### src/rtl/dram_arb_pkg.sv
// dram_arb_pkg: shared types and address-window helpers for the data-RAM
// arbiter.
//   word_t          : 16-bit RAM address / data word
//   REQ_CORE/REQ_DMA: requester indices (core load/store unit, loader/DMA)
//   RAM_HI          : last word of the RAM window
//   ram_lo()        : first RAM word, just above the port-mapped region
//   in_ram()        : address falls inside [ram_lo, RAM_HI]
package dram_arb_pkg;

    typedef logic [15:0] word_t;

    localparam int REQ_CORE = 0;
    localparam int REQ_DMA  = 1;

    // Bit 15 set would alias the upper half, which this RAM does not decode.
    localparam word_t RAM_HI = 16'h7FFF;

    // The port-mapped region occupies 2*2**port_exponent words from address 0.
    function automatic word_t ram_lo(input int port_exponent);
        return word_t'(2 * (2 ** port_exponent));
    endfunction

    function automatic logic in_ram(input word_t a, input int port_exponent);
        return (a >= ram_lo(port_exponent)) && (a <= RAM_HI);
    endfunction

endpackage

### src/rtl/dram_arbiter_if.sv
// dram_arbiter_if: requester-side bus of the data-RAM arbiter, one lane per
// requester (index 0 = core, 1 = DMA).
//   req/we/lock/addr/wdata : driven by the requesters
//   gnt                    : access performed this cycle
//   rvalid/err/rdata       : response for the grant of the previous cycle
//
// Handshake: req is the valid. gnt is the same-cycle ready/accept; a requester
// keeps req, we, addr and wdata stable until it sees gnt, and the access is
// complete in exactly the cycle gnt is high. Reads (and rejected accesses)
// answer with rvalid in the following cycle; in-range writes give no response.
interface dram_arbiter_if;

    logic [1:0]       req;
    logic [1:0]       we;
    logic [1:0]       lock;
    logic [1:0][15:0] addr;
    logic [1:0][15:0] wdata;
    logic [1:0]       gnt;
    logic [1:0]       rvalid;
    logic [1:0]       err;
    logic [15:0]      rdata;

    modport slave (
        input  req, we, lock, addr, wdata,
        output gnt, rvalid, err, rdata
    );

    modport master (
        output req, we, lock, addr, wdata,
        input  gnt, rvalid, err, rdata
    );

endinterface

### src/rtl/dram_arbiter.sv
// dram_arbiter: round-robin arbiter with bounded locked bursts between the
// core (requester 0) and the loader/DMA engine (requester 1) for the shared
// single-port data RAM.
//   clk, rst      : clock, synchronous active-high reset
//   bus           : requester bus (dram_arbiter_if.slave)
//   mem_read      : RAM read strobe for the grant cycle
//   mem_write     : RAM write strobe; the RAM commits on the falling edge
//   mem_addr      : RAM word address
//   mem_din       : RAM write data
//   mem_dout      : RAM combinational read data
module dram_arbiter
    import dram_arb_pkg::*;
#(
    parameter int PORT_EXPONENT = 3,
    parameter int MAX_BURST     = 4
) (
    input  logic           clk,
    input  logic           rst,
    dram_arbiter_if.slave  bus,
    output logic           mem_read,
    output logic           mem_write,
    output word_t          mem_addr,
    output word_t          mem_din,
    input  word_t          mem_dout
);

    localparam logic [3:0] MAX_B = 4'(MAX_BURST);

    // Arbitration state
    logic       last_q;
    logic       locked_q;
    logic [3:0] burst_q;

    // Response register
    logic [1:0] rvalid_q;
    logic [1:0] err_q;
    word_t      rdata_q;

    logic       win;
    logic [1:0] win_onehot;
    logic       grant;
    logic       win_in_ram;
    logic       win_we;
    logic [3:0] burst_next;
    logic       locked_next;

    always_comb begin
        win         = 1'b0;
        win_onehot  = 2'b00;
        grant       = 1'b0;
        win_in_ram  = 1'b0;
        win_we      = 1'b0;
        burst_next  = 4'd1;
        locked_next = 1'b0;
        bus.gnt     = 2'b00;
        mem_read    = 1'b0;
        mem_write   = 1'b0;
        mem_addr    = '0;
        mem_din     = '0;

        if (locked_q && bus.req[last_q]) begin
            win = last_q;
        end else if (&bus.req) begin
            win = ~last_q;
        end else begin
            // Single requester (or none, in which case win is unused).
            win = bus.req[REQ_DMA];
        end

        win_onehot[win] = 1'b1;
        grant           = (|bus.req) && !rst;
        win_in_ram      = in_ram(bus.addr[win], PORT_EXPONENT);
        win_we          = bus.we[win];

        // A burst only continues when the lock was in force and the same
        // requester wins again; any other grant opens a fresh run.
        burst_next  = (win == last_q && locked_q) ? burst_q + 4'd1 : 4'd1;
        locked_next = bus.lock[win] && (burst_next < MAX_B);

        if (grant) begin
            bus.gnt = win_onehot;
            if (win_in_ram) begin
                mem_read  = !win_we;
                mem_write = win_we;
                mem_addr  = bus.addr[win];
                mem_din   = bus.wdata[win];
            end
        end

        // Gated by rst so a read granted just before reset never answers.
        bus.rvalid = rst ? 2'b00 : rvalid_q;
        bus.err    = rst ? 2'b00 : err_q;
        bus.rdata  = rst ? '0 : rdata_q;
    end

    always_ff @(posedge clk) begin
        if (rst) begin
            last_q   <= 1'b1;
            locked_q <= 1'b0;
            burst_q  <= 4'd0;
            rvalid_q <= 2'b00;
            err_q    <= 2'b00;
            rdata_q  <= '0;
        end else if (grant) begin
            last_q   <= win;
            locked_q <= locked_next;
            burst_q  <= burst_next;
            if (!win_in_ram) begin
                rvalid_q <= win_onehot;
                err_q    <= win_onehot;
                rdata_q  <= '0;
            end else if (!win_we) begin
                rvalid_q <= win_onehot;
                err_q    <= 2'b00;
                rdata_q  <= mem_dout;
            end else begin
                rvalid_q <= 2'b00;
                err_q    <= 2'b00;
                rdata_q  <= '0;
            end
        end else begin
            locked_q <= 1'b0;
            burst_q  <= 4'd0;
            rvalid_q <= 2'b00;
            err_q    <= 2'b00;
            rdata_q  <= '0;
        end
    end

endmodule

### src/flat_wrapper.sv
// flat-port wrapper written by rule: the top's interface ports become plain ports
module dram_arbiter_flat import dram_arb_pkg::*;
#(
    parameter int PORT_EXPONENT = 3,
    parameter int MAX_BURST     = 4
)
  (clk, rst, mem_read, mem_write, mem_addr, mem_din, mem_dout, bus_req, bus_we, bus_lock, bus_addr, bus_wdata, bus_gnt, bus_rvalid, bus_err, bus_rdata);
  dram_arbiter_if bus_i ();
  input  logic clk;
  input  logic rst;
  output logic mem_read;
  output logic mem_write;
  output word_t mem_addr;
  output word_t mem_din;
  input  word_t mem_dout;
  input wire logic [$bits(bus_i.req)-1:0] bus_req;
  input wire logic [$bits(bus_i.we)-1:0] bus_we;
  input wire logic [$bits(bus_i.lock)-1:0] bus_lock;
  input wire logic [$bits(bus_i.addr)-1:0] bus_addr;
  input wire logic [$bits(bus_i.wdata)-1:0] bus_wdata;
  output wire logic [$bits(bus_i.gnt)-1:0] bus_gnt;
  output wire logic [$bits(bus_i.rvalid)-1:0] bus_rvalid;
  output wire logic [$bits(bus_i.err)-1:0] bus_err;
  output wire logic [$bits(bus_i.rdata)-1:0] bus_rdata;
  assign bus_i.req = bus_req;
  assign bus_i.we = bus_we;
  assign bus_i.lock = bus_lock;
  assign bus_i.addr = bus_addr;
  assign bus_i.wdata = bus_wdata;
  assign bus_gnt = bus_i.gnt;
  assign bus_rvalid = bus_i.rvalid;
  assign bus_err = bus_i.err;
  assign bus_rdata = bus_i.rdata;
  dram_arbiter #(.PORT_EXPONENT(PORT_EXPONENT), .MAX_BURST(MAX_BURST)) u_core (.clk(clk), .rst(rst), .bus(bus_i), .mem_read(mem_read), .mem_write(mem_write), .mem_addr(mem_addr), .mem_din(mem_din), .mem_dout(mem_dout));
endmodule
### config.mk
export PLATFORM = ihp-sg13g2
export DESIGN_NAME = dram_arbiter_flat
export DESIGN_NICKNAME = d
export VERILOG_FILES = /design/src/rtl/dram_arb_pkg.sv /design/src/rtl/dram_arbiter_if.sv /design/src/rtl/dram_arbiter.sv /design/src/flat_wrapper.sv
export SDC_FILE = /design/constraint.sdc
export NUM_CORES = 1
export LEC_CHECK = 0
export BUFFER_PORTS_ARGS = -buffer_cell sg13g2_buf_4
export CAP_MARGIN = 10
export CORE_ASPECT_RATIO = 0.75
export CORE_UTILIZATION = 45
export DETAILED_ROUTE_END_ITERATION = 8
export HOLD_SLACK_MARGIN = 0.03
export PLACE_DENSITY_LB_ADDON = 0.2
export SYNTH_ARGS = -nofsm -noshare
export SYNTH_HDL_FRONTEND = slang
export SYNTH_SLANG_ARGS = --single-unit
### constraint.sdc
create_clock -name clk -period 2.5 [get_ports clk]
set_input_delay 0.125 -clock clk [delete_from_list [all_inputs] [get_ports clk]]
set_output_delay 0.125 -clock clk [all_outputs]
set_load 0.005 [all_outputs]
==> out/qor.yml, run 1 <==
run_status:
  status: "completed"
cells_and_area:
  fillCellCount: 252
  n_antenna_cell: 0
  fin_area_sq_um: 5280
  nets: 479
  regArea_sq_um: 1270
  fin_cells: 391
  multi_input_area_sq_um: 1500
  drive_gt1_frac: 0.381
  syn_to_final_growth_pct: 78.5
critical_path:
  criticalPathCategory: "flip-flop to primary output"
  required_ps: 2380
  arrival_ps: 1720
  worst-path-max-fanout: 8
  worstSetupEndpointType: "primary output"
  startpoint_type: "flip-flop"
timing:
  timing.hold.ws_ps: 73.7
  finalHoldViolCount: 0
  fin_skew_ps: 3.16
  slew_violations: 0
  setup_viol: 0
  finalSetupTns_ps: 0
  drv_fanout: 0
  tightest_slew_ps: 288
  max_freq_mhz: 542
  rsz0062_at_grt: "no"
  post-route-period-util: 0.738
  slew_headroom: 0.885
  post-route-min-period_ps: 1840
logic_synthesis:
  syn_inst: 215
  synth_area_sq_um: 2960
  yosysSeqAreaShare: 0.431
  yosys_warnings: 1
  yosysMostFrequentCell: "nor2_1"
  ys_seq_elements: 26
  yosysUniqueCellTypes: 26
  yosysTopAreaCell: "dfrbpq_1"
  ys.flop_type: "dfrbpq_1"
  synthTopCellsByArea: "dfrbpq_1 43%, a22oi_1 8.1%, nor2_1 7.6%"
  syn_area_per_cell_sq_um: 13.8
  synthTopCellsByCount: "31 x nor2_1, 28 x nand2_1, 26 x dfrbpq_1, 22 x a22oi_1, 21 x nor2b_1"
  yosys.area.top_type_share: 0.431
placement:
  hpwlAfterDp_microns: 8480
  gp_congestion: 0.531
  placed_area_sq_um: 5200
  numPortBuffers: 142
  post-place-cells: 384
clock_tree:
  clock_latency_ps: 190
  cts_tree: "built"
  clk_pin_slew_ps: 50
  post_cts_resize_count: 0
  cts_buffers: 5
  cts_root_buf: "buf_4"
  h-tree-depth: 2
  clock-sinks: 26
  cts_max_path_buffers: 2
  ctsHoldBuffers: 0
  cts_setup_buffers: 0
drt:
  wl_microns: 9450
  drtIter0Drc: 89
  wl_metal3_microns: 3320
  post_drt_wl_per_cell_microns: 24.2
  drt_first_pass_iters: 4
  viasPerCell: 5.06
  detail_route.wirelength.metal2_microns: 5750
  drtAntennaViolNets: 0
  dr_total_vias: 1980
  post-route-drc-count: 0
  route.metal4.wl_microns: 367
floorplanning:
  die_h_microns: 105
  fp.coreArea_sq_um: 6340
  num_io_pins: 144
  dieArea_sq_um: 13500
  die_x_microns: 129
  rows: 18
  tap_cells: 0
  start_util: 0.467
power:
  p_seq_frac: 0.604
  powerDensity_nw_per_um2: 182
  leakagePower_nw: 118
  comb_power_share: 0.230
  netSwitchingFraction: 0.185
  worst_ir_drop_vdd_uv: 1060
  p_sw_w: 0.000178
  internal_power_w: 0.000785
  clkPwrFrac: 0.166
grt:
  grt_pass1_wl_microns: 13800
  grt_pass1_vias: 1962
  antenna_found_initial: 0
  gr-total-overflow: 0
  grt_usage: 0.0933
  grt_max_degree: 9
hold_path:
  hold_class: "input port to flip-flop"
flow_run:
  maxCapViolCount: 0
==> path summary, 6_finish.rpt <==
kind,cells past startpoint,from,to,slack (ps)
setup / recovery,8,u_core.last_q,mem_din[11],660
hold / removal,2,mem_dout[15],u_core.rdata_q[15],70
setup reg to reg,7,u_core.last_q,u_core.rdata_q[2],910
hold reg to reg,1,u_core.burst_q[0],u_core.burst_q[0],310
==> sequential cells by signal (all words and copies together), names as in the netlist <==
name and cells:
u_core.burst_q 4, u_core.err_q 2, u_core.last_q 1, u_core.locked_q 1
u_core.rdata_q 16, u_core.rvalid_q 2
==> placed cells by master, fill, tap and decap left out <==
| cell | Yosys | final |
|---|---|---|
| buf_4 | 0 | 147 |
| nor2_1 | 31 | 31 |
| nand2_1 | 28 | 28 |
| dfrbpq_1 | 26 | 26 |
| tiehi | 1 | 26 |
| a22oi_1 | 22 | 22 |
| nor2b_1 | 21 | 21 |
| a21oi_1 | 17 | 17 |
| and2_1 | 17 | 17 |
| buf_1 | 13 | 17 |
| inv_1 | 7 | 9 |
| nor3_1 | 5 | 5 |
| nor4_1 | 5 | 5 |
| xnor2_1 | 3 | 3 |
| nand2b_1 | 3 | 3 |
| o21ai_1 | 3 | 3 |
| xor2_1 | 2 | 2 |
| and3_1 | 2 | 2 |
| a21o_1 | 1 | 1 |
| a21oi_2 | 1 | 1 |
| and3_2 | 1 | 1 |
| or3_1 | 1 | 1 |
| a221oi_1 | 1 | 1 |
| mux2_1 | 1 | 1 |
| tielo | 1 | 1 |
==> power groups by stage <==
stage	registers [W]	clock network, W	logic, W
2_1_floorplan	0.000588	0	0.0000812
3_3_place_gp	0.000589	0	0.000213
3_5_place_dp	0.000589	0	0.000220
4_1_cts	0.000582	0.000165	0.000221
5_1_grt	0.000582	0.000180	0.000240
6_report	0.000582	0.000160	0.000222
==> through the flow <==
stage / utilization / power [W] / setup slack (ps)
finish: 0.833 / 0.000963 / 656
global route: 0.833 / 0.00100 / 501
CTS: 0.833 / 0.000967 / 674
detailed placement: 0.820 / 0.000809 / 898
global placement: 0.820 / 0.000802 / 972
floorplan: - / 0.000669 / 1290
==> worst max-delay path: stages, from the launching register on <==
cell and delay (ps):
dfrbpq_1 250, xor2_1 170, a21oi_2 150, nor2_1 270
buf_1 220, buf_1 190, a22oi_1 90, nor2_1 80
buf_4 110
==> area by class of cell <==
cell class / instances / share of cell area
timing repair buffer: 159 / 0.414
multi-input combinational: 165 / 0.285
sequential: 26 / 0.241
tie: 27 / 0.0371
clock buffer: 5 / 0.0137
inverter: 7 / 0.00722
clock inverter: 2 / 0.00206
==> kinds of logic after synthesis <==
kind of cell / Yosys count / synth area share
buffers and inverters: 22 / 0.0558
muxes: 1 / 0.00614
DFF: 26 / 0.431
and+or+nand+nor: 114 / 0.322
AOI/OAI and AO/OA: 45 / 0.156
other: 2 / 0.00491
xor gates and xnor gates: 5 / 0.0245
==> per-layer routing <==
layer   up-vias  global-route usage  part of all wire
Metal3       56               0.116              0.35
Metal4        0                   0             0.039
Metal1     1064                   -                 -
Metal5        -                   0                 0
Metal2      860               0.277              0.61
No activity file was read; power rests on OpenSTA's default activity.
==> inputs of run 2 (changes only) <==
--- a/config.mk
+++ b/config.mk
@@ -8,7 +8,7 @@
 export BUFFER_PORTS_ARGS = -buffer_cell sg13g2_buf_4
 export CAP_MARGIN = 10
 export CORE_ASPECT_RATIO = 0.75
-export CORE_UTILIZATION = 45
+export CORE_UTILIZATION = 42
 export DETAILED_ROUTE_END_ITERATION = 8
 export HOLD_SLACK_MARGIN = 0.03
 export PLACE_DENSITY_LB_ADDON = 0.2
==> constraint.sdc (replaced) <==
create_clock -name clk -period 1.85 [get_ports clk]
set_input_delay 0.0925 -clock clk [delete_from_list [all_inputs] [get_ports clk]]
set_output_delay 0.0925 -clock clk [all_outputs]
set_load 0.005 [all_outputs]
==> out/qor.yml, run 2 (synthesis results as in run 1) <==
run_status:
  status: "completed"
timing:
  tightest_slew_ps: 311
  drv_fanout: 0
  setup_viol: 0
  rsz0062_at_grt: "yes"
  fin_skew_ps: 3.70
  max_freq_mhz: 578
  finalSetupTns_ps: 0
  slew_headroom: 0.876
  post-route-min-period_ps: 1730
  post-route-period-util: 0.935
  timing.hold.ws_ps: 43.5
  slew_violations: 0
  finalHoldViolCount: 0
cells_and_area:
  regArea_sq_um: 1270
  final_util: 0.837
  fillCellCount: 270
  regMostFlops: "u_core.rdata_q"
  reg_top3: "u_core.rdata_q: 16 flops, u_core.burst_q: 4 flops"
  fin_area_sq_um: 5490
  final_cell_mix: "147 x buf_4, 30 x nor2_1, 28 x nand2_1"
  layout_commonest_cell: "buf_4"
  largest_register_ffs: 16
  multi_input_area_sq_um: 1510
  nets: 494
  drive_gt1_frac: 0.369
  n_antenna_cell: 0
  syn_to_final_growth_pct: 85.7
drt:
  dr_total_vias: 2109
  post_drt_wl_per_cell_microns: 25.2
  drtIter0Drc: 154
  route.metal4.wl_microns: 404
  wl_microns: 10300
  viasPerCell: 5.19
  wl_metal3_microns: 3980
  detail_route.wirelength.metal2_microns: 5870
  post-route-drc-count: 0
  drtAntennaViolNets: 0
  drt_first_pass_iters: 4
grt:
  grt_usage: 0.0951
  grt_pass1_wl_microns: 14800
  grt_max_degree: 9
  grt_pass1_vias: 2042
  gr-total-overflow: 0
  antenna_found_initial: 0
floorplanning:
  die_x_microns: 132
  tap_cells: 0
  rows: 18
  num_io_pins: 144
  die_h_microns: 108
  dieArea_sq_um: 14200
  start_util: 0.451
  fp.coreArea_sq_um: 6560
power:
  power.total_w: 0.00133
  powerDensity_nw_per_um2: 242
  leakagePower_nw: 121
  worst_ir_drop_vdd_uv: 1700
clock_tree:
  cts_setup_buffers: 0
  cts_max_path_buffers: 2
  clock-sinks: 26
  h-tree-depth: 2
  cts_root_buf: "buf_4"
  clock_latency_ps: 190
  cts_tree: "built"
  cts_buffers: 5
  clk_pin_slew_ps: 50
hold_path:
  hold_class: "input port to flip-flop"
  hold_path_depth: 2
placement:
  numPortBuffers: 142
  gp_congestion: 0.538
  hpwlAfterDp_microns: 8730
  placed_area_sq_um: 5230
critical_path:
  criticalPathCategory: "flip-flop to primary output"
  cp_slowest_stage_delay_ps: 250
  crit_path_top_delay_cell: "dfrbpq_1"
  cp_cell_sequence: "xnor2_1 > a21o_1 > inv_1 > a22oi_1 > buf_1 > buf_1 > nor2_1 > buf_4"
  reg2reg_depth: 7
  cp_common_cell: "buf_1"
  rrSetupSlack_ps: 350
  crit_buf_inv: 4
  critical_path_depth: 8
  worstSetupEndpointType: "primary output"
  worst_r2r_startpoint: "u_core.last_q"
  setup.worst_path.end: "mem_din[11]"
  r2r_end: "u_core.rdata_q[12]"
  required_ps: 1760
  arrival_ps: 1640
  startpoint_type: "flip-flop"
  cp_top_family: "buffers and inverters"
  worst-path-max-fanout: 8
  worstSetupStartpoint: "u_core.last_q"
flow_run:
  maxCapViolCount: 0
-- run 2: cell count changes in the layout (fill, tap and decap cells not counted) --
cell | before | now
nor2_2 | 0 | 1
nor2_1 | 31 | 30
dlygate4sd3_1 | 0 | 11
buf_1 | 17 | 21
-- run 2: repair_timing --
action                     4_1_cts  5_1_grt
hold endpoints to repair         0       11
gates resized for setup          0        1
setup endpoints to repair        0       11
hold buffers                     0       11
-- run 2: power breakdown --
part           switching [W]  internal, W
logic               0.000129     0.000192
registers         0.00000578     0.000780
clock network       0.000122     0.000103
-- run 2: stage by stage --
step | cells | setup WS (ps)
floorplan | 240 | 645
global placement | 388 | 438
global route | 406 | -23.9
finish | 406 | 120
CTS | 395 | 137
detailed placement | 388 | 361
-- run 2: routing by layer --
layer | share of wire | GRT usage | up-vias
Metal1 | - | - | 1097
Metal2 | 0.57 | 0.271 | 951
Metal3 | 0.39 | 0.129 | 61
Metal4 | 0.039 | 0.00387 | 0
Metal5 | 0 | 0 | -
-- run 2: worst min path at each step --
| stage | startpoint | end | slack, ps |
|---|---|---|---|
| 2_1_floorplan | bus_we[0] | u_core.rvalid_q[0] | 160 |
| 3_3_place_gp | mem_dout[6] | u_core.rdata_q[6] | 240 |
| 3_5_place_dp | mem_dout[6] | u_core.rdata_q[6] | 240 |
| 4_1_cts | mem_dout[6] | u_core.rdata_q[6] | 30 |
| 5_1_grt | mem_dout[13] | u_core.rdata_q[13] | 30 |
| 6_report | mem_dout[0] | u_core.rdata_q[0] | 40 |
-- run 2: layout make-up --
| type | count | share of cell area |
|---|---|---|
| Clock buffer | 5 | 0.0132 |
| Clock inverter | 2 | 0.00198 |
| Inverter | 7 | 0.00694 |
| Multi-Input combinational cell | 165 | 0.275 |
| Sequential cell | 26 | 0.232 |
| Tie cell | 27 | 0.0357 |
| Timing Repair Buffer | 174 | 0.436 |
-- run 2: worst register-to-register path, stage delays in order, from the launching register on --
cell and delay, ps:
dfrbpq_1 250, xor2_1 180, a21oi_2 130, buf_1 130
or3_1 170, a221oi_1 230, buf_1 180, and2_1 110
==> inputs of run 3 (changes only) <==
--- a/config.mk
+++ b/config.mk
@@ -5,13 +5,16 @@
 export SDC_FILE = /design/constraint.sdc
 export NUM_CORES = 1
 export LEC_CHECK = 0
+export ABC_AREA = 1
 export BUFFER_PORTS_ARGS = -buffer_cell sg13g2_buf_4
 export CAP_MARGIN = 10
 export CORE_ASPECT_RATIO = 0.75
-export CORE_UTILIZATION = 42
+export CORE_UTILIZATION = 43
+export CTS_CLUSTER_DIAMETER = 40
 export DETAILED_ROUTE_END_ITERATION = 8
 export HOLD_SLACK_MARGIN = 0.03
 export PLACE_DENSITY_LB_ADDON = 0.2
+export SETUP_SLACK_MARGIN = 0.4
 export SYNTH_ARGS = -nofsm -noshare
 export SYNTH_HDL_FRONTEND = slang
 export SYNTH_SLANG_ARGS = --single-unit
==> out/qor.yml, run 3 <==
timing:
  drv_fanout: 0
  post-route-min-period_ps: 1880
  slew_headroom: 0.904
  post-route-period-util: 1.02
  rsz0062_at_grt: "yes"
  finalSetupTns_ps: -61.2
  finalHoldViolCount: 0
  fin_skew_ps: 6.29
  tightest_slew_ps: 242
  setup_viol: 3
  slew_violations: 0
  max_freq_mhz: 532
  setup_ws_ps: -29.2
logic_synthesis:
  syn_area_per_cell_sq_um: 12.7
  ys.flop_type: "dfrbpq_1"
  synth_area_sq_um: 3200
  yosysUniqueCellTypes: 26
  yosysTopAreaCell: "dfrbpq_1"
  synthTopCellsByCount: "62 x nand2_1, 35 x nor2b_1, 26 x dfrbpq_1, 22 x a21oi_1, 20 x nor2_1"
  synthTopCellsByArea: "dfrbpq_1 40%, nand2_1 14%, nor2b_1 9.9%"
  yosys_warnings: 1
  yosysMostFrequentCell: "nand2_1"
  yosysSeqAreaShare: 0.399
  ys_seq_elements: 26
  yosys.area.top_type_share: 0.399
  syn_inst: 251
grt:
  grt_pass1_vias: 2328
  grt_usage: 0.106
  antenna_found_initial: 0
  gr-total-overflow: 0
  grt_pass1_wl_microns: 16900
  grt_max_degree: 9
cells_and_area:
  drive_gt1_frac: 0.474
  fin_area_sq_um: 6370
  n_antenna_cell: 0
  fillCellCount: 205
  nets: 558
  largest_register_ffs: 16
  syn_to_final_growth_pct: 99.3
  final_cell_mix: "145 x buf_4, 53 x nand2_1, 42 x buf_1"
  layout_commonest_cell: "buf_4"
  reg_top3: "u_core.rdata_q: 16 flops, u_core.burst_q: 4 flops"
  multi_input_area_sq_um: 1820
  regArea_sq_um: 1280
  regMostFlops: "u_core.rdata_q"
placement:
  numPortBuffers: 142
  gp_congestion: 0.617
  hpwlAfterDp_microns: 8710
  placed_area_sq_um: 5480
floorplanning:
  die_x_microns: 135
  rows: 19
  start_util: 0.450
  fp.coreArea_sq_um: 7100
  num_io_pins: 144
  tap_cells: 0
  dieArea_sq_um: 14800
  die_h_microns: 110
drt:
  drtIter0Drc: 240
  post-route-drc-count: 0
  drt_first_pass_iters: 4
  viasPerCell: 5.49
  drtAntennaViolNets: 0
  dr_total_vias: 2578
  wl_microns: 14100
  post_drt_wl_per_cell_microns: 29.9
critical_path:
  r2r_end: "u_core.rvalid_q[0]"
  cp_slowest_stage_delay_ps: 220
  worst-path-max-fanout: 8
  cp_common_cell: "buf_1"
  arrival_ps: 1950
  reg2reg_depth: 19
  startpoint_type: "flip-flop"
  cp_cell_sequence: "or2_1 > nand2_2 > nand2_2 > buf_8 > buf_16 > buf_1 > nand2b_1 > nand2_2 > nand2_2 > nor2_2 > buf_1 > buf_1 > buf_1 > buf_1 > buf_1 > nand2_1 > nor2b_1 > nor3_1 > nor2b_1"
  required_ps: 1920
  crit_path_top_delay_cell: "dfrbpq_2"
  worst_r2r_startpoint: "u_core.last_q"
  criticalPathCategory: "flip-flop to flip-flop"
  rrSetupSlack_ps: -30
  worstSetupEndpointType: "flip-flop"
clock_tree:
  clock-sinks: 26
  cts_max_path_buffers: 2
  cts_buffers: 5
  clock_latency_ps: 190
  h-tree-depth: 2
  cts_root_buf: "buf_4"
  cts_tree: "built"
  clk_pin_slew_ps: 50
hold_path:
  min_to: "u_core.rdata_q[8]"
  hold_class: "input port to flip-flop"
  hold_start: "mem_dout[8]"
  hold_path_depth: 2
power:
  worst_ir_drop_vdd_uv: 3620
  leakagePower_nw: 126
  powerDensity_nw_per_um2: 233
run_status:
  violations: "negative setup slack"
  status: "complete, but fails checks"
flow_run:
  maxCapViolCount: 0
[run 3: changes by cell type in the layout (fill, tap and decap cells not counted), sizes merged, moves of 7 or more]
cell / change
and2: -16
dlygate4sd3: -10
nor2b: +23
nor2: -8
nand2: +36
nand3: +7
nand2b: +8
buf: +38
inv: +11
a22oi: -22
[run 3: worst max-delay path: cells and delay by family, from the launching register on]
family	cells	cell delay, ps
buffers and inverters	8	600
AND/OR/NAND/NOR	11	920
flip-flops	1	220
[run 3: layout make-up]
| type | instances | share of cell area |
|---|---|---|
| Clock buffer | 5 | 0.0114 |
| Clock inverter | 2 | 0.00171 |
| Inverter | 18 | 0.0171 |
| Multi-Input combinational cell | 190 | 0.286 |
| Sequential cell | 26 | 0.201 |
| Tie cell | 27 | 0.0308 |
| Timing Repair Buffer | 202 | 0.452 |
[run 3: how the worst max path moves through the flow]
stage                          from                  to  depth (start not counted)
global placement      u_core.last_q          mem_din[8]                         15
detailed placement    u_core.last_q         mem_din[12]                         16
CTS                 u_core.locked_q         mem_din[11]                         16
floorplan             u_core.last_q   u_core.rdata_q[0]                         13
global route          u_core.last_q            mem_read                         17
finish                u_core.last_q  u_core.rvalid_q[0]                         19
[run 3: layer usage]
| layer | GRT usage | vias to the layer above | wire length [microns] |
|---|---|---|---|
| Metal1 | - | 1214 | - |
| Metal5 | 0 | - | 0 |
| Metal3 | 0.151 | 179 | 5190 |
| Metal4 | 0.0125 | 0 | 1590 |
| Metal2 | 0.273 | 1185 | 7270 |
[run 3: stage by stage]
| stage | setup WS, ps | power [W] | instances | hold WS [ps] | utilization |
|---|---|---|---|---|---|
| 4_1_cts | 221 | 0.00141 | 453 | 36.8 | 0.853 |
| 3_5_place_dp | 74.8 | 0.00113 | 428 | 246 | 0.772 |
| 2_1_floorplan | 595 | 0.000938 | 276 | 182 | - |
| 5_1_grt | -109 | 0.00153 | 470 | 32.1 | 0.897 |
| 3_3_place_gp | 306 | 0.00112 | 427 | 246 | 0.771 |
| 6_report | -29.2 | 0.00148 | 470 | 42.0 | 0.897 |
[run 3: logic make-up (layout without fill, tap and decap cells)]
logic type | Yosys count | after routing | synth area share
other | 2 | 27 | 0.00454
buffers and inverters | 33 | 227 | 0.0823
DFF | 26 | 26 | 0.399
xor gates and xnor gates | 1 | 1 | 0.00454
AOI/OAI and AO/OA | 29 | 29 | 0.0840
and+or+nand+nor | 160 | 160 | 0.426
[run 3: repair_timing]
action,4_1_cts,5_1_grt
pin swaps,4,7
setup endpoints to repair,53,54
endpoints found under the hold margin,0,1
setup buffers,18,16
gates resized for setup,57,22
hold buffers,0,1
[run 3: report_power, final]
part | switching (W) | internal (W) | total (W)
Combinational | 0.000199 | 0.000268 | 0.000467
Clock | 0.000122 | 0.000103 | 0.000226
Sequential | 0.00000647 | 0.000783 | 0.000790
